`src/rtl/alu_issue_stage.sv`:
```
// ID/EX issue stage: decodes ALUOp/funct into the ALU control code and selects operand B.
// Every output comes straight from a register, held in a 2-entry skid buffer.
module alu_issue_stage #(
    parameter int DATA_W = 32,
    parameter int CNT_W  = 16
) (
    input  logic              clk,
    input  logic              rst_n,
    input  logic              flush,
    input  logic              in_valid,
    output logic              in_ready,
    input  logic [1:0]        alu_op,
    input  logic [5:0]        funct,
    input  logic [DATA_W-1:0] rs_data,
    input  logic [DATA_W-1:0] rt_data,
    input  logic [15:0]       imm,
    input  logic              alu_src,
    output logic              out_valid,
    input  logic              out_ready,
    output logic [DATA_W-1:0] src1,
    output logic [DATA_W-1:0] src2,
    output logic [3:0]        ALU_control,
    output logic              illegal,
    output logic [CNT_W-1:0]  issue_cnt
);

    logic              r_outValid;
    logic [DATA_W-1:0] r_src1;
    logic [DATA_W-1:0] r_src2;
    logic [3:0]        r_ctrl;
    logic              r_illegal;
    logic              r_skidValid;
    logic [DATA_W-1:0] r_skidSrc1;
    logic [DATA_W-1:0] r_skidSrc2;
    logic [3:0]        r_skidCtrl;
    logic              r_skidIllegal;
    logic [CNT_W-1:0]  r_issueCnt;

    logic              w_inXfer;
    logic              w_outXfer;
    logic              w_outFree;
    logic [3:0]        w_ctrl;
    logic              w_illegal;
    logic [DATA_W-1:0] w_src2;

    assign in_ready  = ~r_skidValid;
    assign w_inXfer  = in_valid & ~r_skidValid;
    assign w_outXfer = r_outValid & out_ready;
    assign w_outFree = ~r_outValid | out_ready;
    assign w_src2    = alu_src ? {{(DATA_W-16){imm[15]}}, imm} : rt_data;

    // Undecodable encodings still flow through, flagged with 1111 and illegal.
    always_comb begin
        w_ctrl    = 4'b1111;
        w_illegal = 1'b1;
        case (alu_op)
            2'b00: begin w_ctrl = 4'b0010; w_illegal = 1'b0; end
            2'b01: begin w_ctrl = 4'b0110; w_illegal = 1'b0; end
            2'b10: begin
                case (funct)
                    6'b100000: begin w_ctrl = 4'b0010; w_illegal = 1'b0; end
                    6'b100010: begin w_ctrl = 4'b0110; w_illegal = 1'b0; end
                    6'b100100: begin w_ctrl = 4'b0000; w_illegal = 1'b0; end
                    6'b100101: begin w_ctrl = 4'b0001; w_illegal = 1'b0; end
                    6'b100111: begin w_ctrl = 4'b1100; w_illegal = 1'b0; end
                    6'b101010: begin w_ctrl = 4'b0111; w_illegal = 1'b0; end
                    default:   begin w_ctrl = 4'b1111; w_illegal = 1'b1; end
                endcase
            end
            default: begin w_ctrl = 4'b1111; w_illegal = 1'b1; end
        endcase
    end

    always_ff @(posedge clk or negedge rst_n) begin
        if (!rst_n) begin
            r_outValid    <= 1'b0;
            r_src1        <= '0;
            r_src2        <= '0;
            r_ctrl        <= 4'b0000;
            r_illegal     <= 1'b0;
            r_skidValid   <= 1'b0;
            r_skidSrc1    <= '0;
            r_skidSrc2    <= '0;
            r_skidCtrl    <= 4'b0000;
            r_skidIllegal <= 1'b0;
        end else if (flush) begin
            r_outValid  <= 1'b0;
            r_skidValid <= 1'b0;
        end else if (w_outFree) begin
            // Skid only fills while the output is stalled, so it always drains first.
            if (r_skidValid) begin
                r_outValid  <= 1'b1;
                r_src1      <= r_skidSrc1;
                r_src2      <= r_skidSrc2;
                r_ctrl      <= r_skidCtrl;
                r_illegal   <= r_skidIllegal;
                r_skidValid <= 1'b0;
            end else if (w_inXfer) begin
                r_outValid <= 1'b1;
                r_src1     <= rs_data;
                r_src2     <= w_src2;
                r_ctrl     <= w_ctrl;
                r_illegal  <= w_illegal;
            end else begin
                r_outValid <= 1'b0;
            end
        end else if (w_inXfer) begin
            r_skidValid   <= 1'b1;
            r_skidSrc1    <= rs_data;
            r_skidSrc2    <= w_src2;
            r_skidCtrl    <= w_ctrl;
            r_skidIllegal <= w_illegal;
        end
    end

    always_ff @(posedge clk or negedge rst_n) begin
        if (!rst_n) begin
            r_issueCnt <= '0;
        end else if (w_outXfer) begin
            r_issueCnt <= r_issueCnt + 1'b1;
        end
    end

    assign out_valid   = r_outValid;
    assign src1        = r_src1;
    assign src2        = r_src2;
    assign ALU_control = r_ctrl;
    assign illegal     = r_illegal;
    assign issue_cnt   = r_issueCnt;

endmodule
```
`config.mk`:
```
export PLATFORM = ihp-sg13g2
export DESIGN_NAME = alu_issue_stage
export DESIGN_NICKNAME = d
export VERILOG_FILES = /design/src/rtl/alu_issue_stage.sv
export SDC_FILE = /design/constraint.sdc
export NUM_CORES = 1
export LEC_CHECK = 0
export BUFFER_PORTS_ARGS = -buffer_cell sg13g2_buf_2
export CAP_MARGIN = 20
export CELL_PAD_IN_SITES_DETAIL_PLACEMENT = 0
export CELL_PAD_IN_SITES_GLOBAL_PLACEMENT = 1
export CORE_MARGIN = 20
export CORE_UTILIZATION = 47
export DETAILED_ROUTE_END_ITERATION = 12
export PLACE_DENSITY_LB_ADDON = 0.1
export SLEW_MARGIN = 10
export SYNTH_ARGS = -nofsm -noshare
export SYNTH_HDL_FRONTEND = slang
export SYNTH_SLANG_ARGS = --single-unit
```
`constraint.sdc`:
```
create_clock -name clk -period 1.55 [get_ports clk]
set_input_delay 0.2325 -clock clk [delete_from_list [all_inputs] [get_ports clk]]
set_output_delay 0.2325 -clock clk [all_outputs]
set_load 0.02 [all_outputs]
```
==> impl_metrics.csv, run 1 <==
group,metric,value,unit
run_status,status,"complete, but fails checks",
run_status,violations,"max-fanout violations",
final_layout,finalNonFillerCells,964,
floorplanning,num_rows,43,
synth,synth_top_area_share,58.3,%
placement,post-dp-hpwl,21400,um
placement,io_buffers,180,
routing,drc,0,
floorplanning,chipWidth,207,um
routing,drtIter0Drc,246,
hold_path,worstHoldPathCells,2,
floorplanning,pin_count,181,
floorplanning,core-area,27100,um^2
global_route,grt-ovfl-total,0,
critical_path,crit_start,"r_skidValid",
final_layout,layout-drive-gt1-share,25.7,%
routing,routed_wl,27000,um
timing,fin_worst_skew,8.73,ps
synth,synth_fp_nets,770,
floorplanning,die_y,207,um
final_layout,fillerInstances,1426,
clock_network,cts-root-buf,"buf_8",
timing,hold_viol_final,0,
clock_network,clk_latency,380,ps
synth,synth_warnings,1,
synth,synth_most_common_cell,"dfrbpq_1",
timing,fmax,751,MHz
timing,whs,62.9,ps
placement,dp_cells,910,
routing,top_layer,"Metal4",
timing,finalSetupViolCount,0,
routing,dr.pass1.iters,4,
routing,viasPerCell,5.84,
final_layout,nets,1056,
clock_network,cts.clk_slew.worst_paths,30,ps
clock_network,numCtsBuffers,49,
hold_path,hp-class,"primary input to flop",
routing,wl_per_cell,28.0,um
global_route,grt_pass1_vias,6091,
global_route,grt_max_degree,17,
critical_path,ff2ff_path_depth,7,
floorplanning,taps,0,
synth,ys_top_cells_by_count,"156 x dfrbpq_1, 108 x nand2_1, 107 x o21ai_1",
clock_network,cts.sinks,156,
synth,syn_area_per_cell,19.4,um^2
floorplanning,dieArea,42900,um^2
routing,route.metal4.wl,344,um
pwr,max-vdd-ir-drop,0.0114,V
critical_path,cp-start-kind,"flop",
timing,slew_violations,0,
global_route,grtUsageTotal,8.47,%
routing,metal3WireLength,12600,um
timing,max-slew-margin-rel,88.5,%
synth,ys.flop_type,"dfrbpq_1",
run,cap_violations,0,
routing,vias,5625,
pwr,p_leak,778,nW
routing,ant_nets,0,
timing,tightest_slew,288,ps
timing,post-route-period-util,85.9,%
final_layout,syn2layout_area_growth,25.4,%
timing,drv_fanout,1,
placement,gp_congestion,0.582,
critical_path,critPathMaxFanout,8,
critical_path,cp-end-kind,"output port",
critical_path,worstPathRequired,1320,ps
clock_network,cts_tree,"built",
synth,yosys.area.top_type,"dfrbpq_1",
timing,rsz0062_at_grt,"false",
synth,synth_area_leaders,"dfrbpq_1 58%, mux2_1 9.7%, o21ai_1 7.4%, nand2_1 6.0%, a21oi_1 4.8%",
hold_path,hold_start,"rs_data[7]",
synth,postSynthCellCount,676,
critical_path,arrival,1100,ps
timing,tns,0,ps
critical_path,rr_startpoint,"out_valid",
clock_network,clockBufferDepth,3,
clock_network,ctsHtreeMaxLevel,5,
routing,wl_metal2,14100,um
global_route,grt_pass1_wl,41000,um
critical_path,crit_type,"flop to output port",
synth,synth.distinct_cells,29,
floorplanning,initial_core_util,48.5,%
synth,ys_seq_area_share,58.3,%
pwr,power_density,762,nW/um^2
global_route,antenna_found_initial,0,
timing,fin_crit,1330,ps
synth,ys_ff_latch,156,
synth,netlist_area,13100,um^2
final_layout,antenna_cells,0,
==> registers in the layout (all words and copies together) (netlist names) <==
signal         count
out_valid          1
r_skidIllegal      1
src2              32
issue_cnt         16
r_skidValid        1
r_skidSrc1        32
r_skidCtrl         4
src1              32
illegal            1
ALU_control        4
r_skidSrc2        32
==> what timing repair did <==
item / CTS / global route
hold buffers: 1 / 0
setup buffers: 0 / 0
hold endpoints to repair: 1 / 0
resized for setup: 0 / 0
==> final cells by class <==
type,count,area (um^2),share of cell area (%)
inverter,10,56.2,0.342
multi-input combinational,461,4760,28.9
timing repair buffer,284,2460,15.0
sequential,156,7640,46.5
clock inverter,4,21.8,0.132
clock buffer,49,1500,9.15
==> where the power goes <==
part / total [W] / internal, W / switching [W]
Clock: 0.00438 / 0.00307 / 0.00132
Sequential: 0.00677 / 0.00648 / 0.000291
Combinational: 0.00137 / 0.000641 / 0.000729
Total: 0.0125 / 0.0102 / 0.00234
==> path summary, 6_finish.rpt <==
path                                  end  slack [ps]
setup / recovery                 in_ready         220
hold / removal              r_skidSrc1[7]          60
setup reg to reg                 src1[18]         270
hold reg to reg             issue_cnt[15]         280
max in group asynchronous        src1[21]         860
min in group asynchronous  r_skidSrc2[25]         270
==> cell families (layout without fill, tap and decap cells) <==
kind of cell,count (synthesis),after routing,synth area share [%]
and+or+nand+nor,196,196,12.4
xor gates and xnor gates,17,17,1.88
buffers and inverters,59,347,5.49
AOI/OAI and AO/OA,178,178,12.3
DFF,156,156,58.3
muxes,70,70,9.68
==> per-stage QoR <==
stage	power [W]	util, %	instance area (um^2)	setup slack, ps
after global routing	0.0130	60.7	16400	115
after floorplan	0.00753	-	13100	515
after CTS	0.0126	60.7	16400	187
after detailed placement	0.00820	55.0	14900	244
after global placement	0.00815	55.0	14900	283
final	0.0125	60.7	16400	219
==> placed cells by master (no fill, tap or decap) <==
cell type	n
a21oi_1	69
a22oi_1	2
and2_1	50
and3_1	1
buf_1	88
buf_16	16
buf_2	191
buf_4	2
buf_8	35
dfrbpq_1	156
dlygate4sd3_1	1
inv_1	13
inv_2	1
mux2_1	70
nand2_1	108
nand2b_1	4
nand3_1	8
nand4_1	4
nor2_1	5
nor2_2	1
nor2b_1	2
nor2b_2	1
nor3_1	3
nor4_1	3
nor4_2	1
o21ai_1	107
or2_1	2
or3_1	2
or4_1	1
xnor2_1	13
xor2_1	4
==> metal layers <==
layer   GRT usage, %  vias to the layer above
Metal5             0                        -
Metal2          20.3                     2559
Metal3          14.2                       61
Metal1             -                     3005
Metal4             0                        0
==> critical path: stages, from the launching register on <==
cell and delay (ps):
dfrbpq_1 240, inv_2 120, buf_4 140, buf_4 120, buf_2 110
Note: power is estimated with default switching activity, not from simulation.
==> run 2, diff against run 1 <==
BUFFER_PORTS_ARGS = -buffer_cell sg13g2_buf_4   (was -buffer_cell sg13g2_buf_2)
CORE_MARGIN = default   (was 20)
==> run 2 against run 1 <==
Net effect: core utilization increased by 3.6 points; sequential power is essentially flat; worst hold slack about the same; clock skew decreased by 2.7 ps; count of clock-buffer cells in the layout unchanged; the run still ends with max-fanout violations unresolved; via count fell by 0.64%; non-clock buffer count did not move; worst setup slack got worse by 98 ps; largest power group unchanged.
==> impl_metrics.csv, run 2 (synthesis results as in run 1) <==
group,metric,value,unit
final_layout,final_common_cell,"buf_4",
clock_network,ctsHtreeMaxLevel,5,
timing,slew_violations,0,
final_layout,fillerInstances,1307,
final_layout,seq_area,7640,um^2
timing,finalWorstSetupSlack,121,ps
timing,finalSetupViolCount,0,
critical_path,ff2ff_path_depth,5,
clock_network,postCtsSetupBuffers,0,
critical_path,cpLargestDelayFamily,"buffers and inverters",
floorplanning,die_y,202,um
timing,hold_viol_final,0,
floorplanning,pin_count,181,
global_route,grtUsageTotal,8.78,%
routing,drc,0,
critical_path,rr_startpoint,"out_valid",
final_layout,antenna_cells,0,
critical_path,max_stage_delay,380,ps
global_route,grt_pass1_wl,41600,um
final_layout,mostFrequentLayoutCells,"181 x buf_4, 156 x dfrbpq_1, 108 x nand2_1",
clock_network,cts.clk_slew.worst_paths,30,ps
routing,dr.pass1.iters,4,
floorplanning,core-area,27100,um^2
hold_path,worstHoldPathCells,2,
final_layout,nets,1056,
placement,post-dp-hpwl,21000,um
critical_path,crit_type,"primary input to flop",
global_route,antenna_found_initial,0,
floorplanning,initial_core_util,48.5,%
final_layout,syn2layout_area_growth,32.8,%
run,cap_violations,0,
routing,wl_metal2,13600,um
timing,fin_crit,1430,ps
routing,route.metal4.wl,344,um
routing,ant_nets,0,
floorplanning,num_rows,43,
run_status,status,"complete, but fails checks",
clock_network,numCtsBuffers,49,
routing,metal3WireLength,12400,um
global_route,grt_max_degree,17,
timing,tns,0,ps
pwr,p_leak,757,nW
critical_path,r2r_end,"r_skidSrc1[17]",
final_layout,layout-drive-gt1-share,25.5,%
timing,drv_fanout,1,
placement,place_ws,155,ps
placement,gp_congestion,0.555,
critical_path,worstPathRequired,1790,ps
critical_path,cp-start-kind,"primary input",
floorplanning,chipWidth,202,um
hold_path,hold_start,"rs_data[26]",
hold_path,min_to,"r_skidSrc1[26]",
clock_network,clk_latency,370,ps
routing,drtIter0Drc,220,
clock_network,cts-root-buf,"buf_8",
routing,routed_wl,26300,um
timing,post-route-period-util,92.2,%
timing,max-slew-margin-rel,87.4,%
critical_path,worstPathCellList,"dlygate4sd3_1 > buf_4 > nor2_1 > nand3_1 > buf_1 > buf_1 > mux2_1",
clock_network,clockBufferDepth,3,
routing,wl_per_cell,27.3,um
critical_path,crit_path_top_delay_cell,"dlygate4sd3_1",
routing,vias,5589,
floorplanning,dieArea,40800,um^2
critical_path,crit_top_cell,"buf_1",
global_route,grt-ovfl-total,0,
timing,rsz0062_at_grt,"false",
global_route,grt_pass1_vias,6190,
final_layout,multiInputGateArea,4760,um^2
pwr,power_density,732,nW/um^2
timing,fmax,700,MHz
pwr,max-vdd-ir-drop,0.00974,V
timing,tightest_slew,316,ps
critical_path,r2r_slack,160,ps
routing,viasPerCell,5.80,
critical_path,worstPathBufferInverterCount,4,
floorplanning,taps,0,
critical_path,critPathMaxFanout,6,
critical_path,arrival,1670,ps
critical_path,cp-end-kind,"flop",
run_status,violations,"max-fanout violations",
hold_path,hp-class,"primary input to flop",
timing,fin_worst_skew,6.06,ps
clock_network,cts.sinks,156,
clock_network,cts_tree,"built",
placement,io_buffers,180,
run 2: worst max path at each step:
stage | startpoint | depth (start not counted) | end
after floorplan | out_valid | 5 | issue_cnt[15]
after global placement | out_ready | 6 | r_skidSrc1[29]
after detailed placement | flush | 6 | r_skidSrc1[8]
after CTS | r_skidValid | 4 | in_ready
after global routing | out_valid | 5 | r_skidSrc1[17]
final | flush | 7 | r_skidSrc1[17]
run 2: timing repair:
item / in CTS / in global routing
endpoints found under the hold margin: 0 / 1
endpoints found under the setup margin: 1 / 1
gates cloned: 0 / 0
resized for setup: 1 / 1
hold buffers: 0 / 1
run 2: area by class of cell:
| type | instances | area share (%) |
|---|---|---|
| clock buffer | 49 | 8.64 |
| clock inverter | 4 | 0.125 |
| inverter | 10 | 0.323 |
| multi-input combinational | 461 | 27.3 |
| sequential | 156 | 43.9 |
| timing repair buffer | 284 | 19.7 |
run 2: through the flow:
stage	std cells	hold slack, ps	power, W	cell area (um^2)	utilization [%]
after detailed placement	910	276	0.00841	15900	58.6
final	964	62.7	0.0127	17400	64.3
after CTS	963	0.270	0.0128	17400	64.3
after global routing	964	29.8	0.0132	17400	64.3
after global placement	910	272	0.00836	15900	58.6
after floorplan	676	263	0.00753	13100	-
run 2: worst reg2reg max path, stage by stage, from the launching register on:
cell	delay, ps
dfrbpq_1	240
nor2b_2	180
nand3_1	300
buf_1	200
buf_1	180
mux2_1	180
run 2: metal layers:
| layer | vias up | track usage (%) | share of wire [%] |
|---|---|---|---|
| Metal5 | - | 0 | 0 |
| Metal1 | 3008 | - | - |
| Metal4 | 0 | 0 | 1.3 |
| Metal3 | 52 | 14.7 | 47 |
| Metal2 | 2529 | 21.2 | 52 |
run 2: where the power goes:
group	internal, W	switching, W	total (W)
sequential	0.00648	0.000305	0.00678
clock	0.00306	0.00132	0.00439
combinational	0.000850	0.000723	0.00157
total	0.0104	0.00235	0.0127
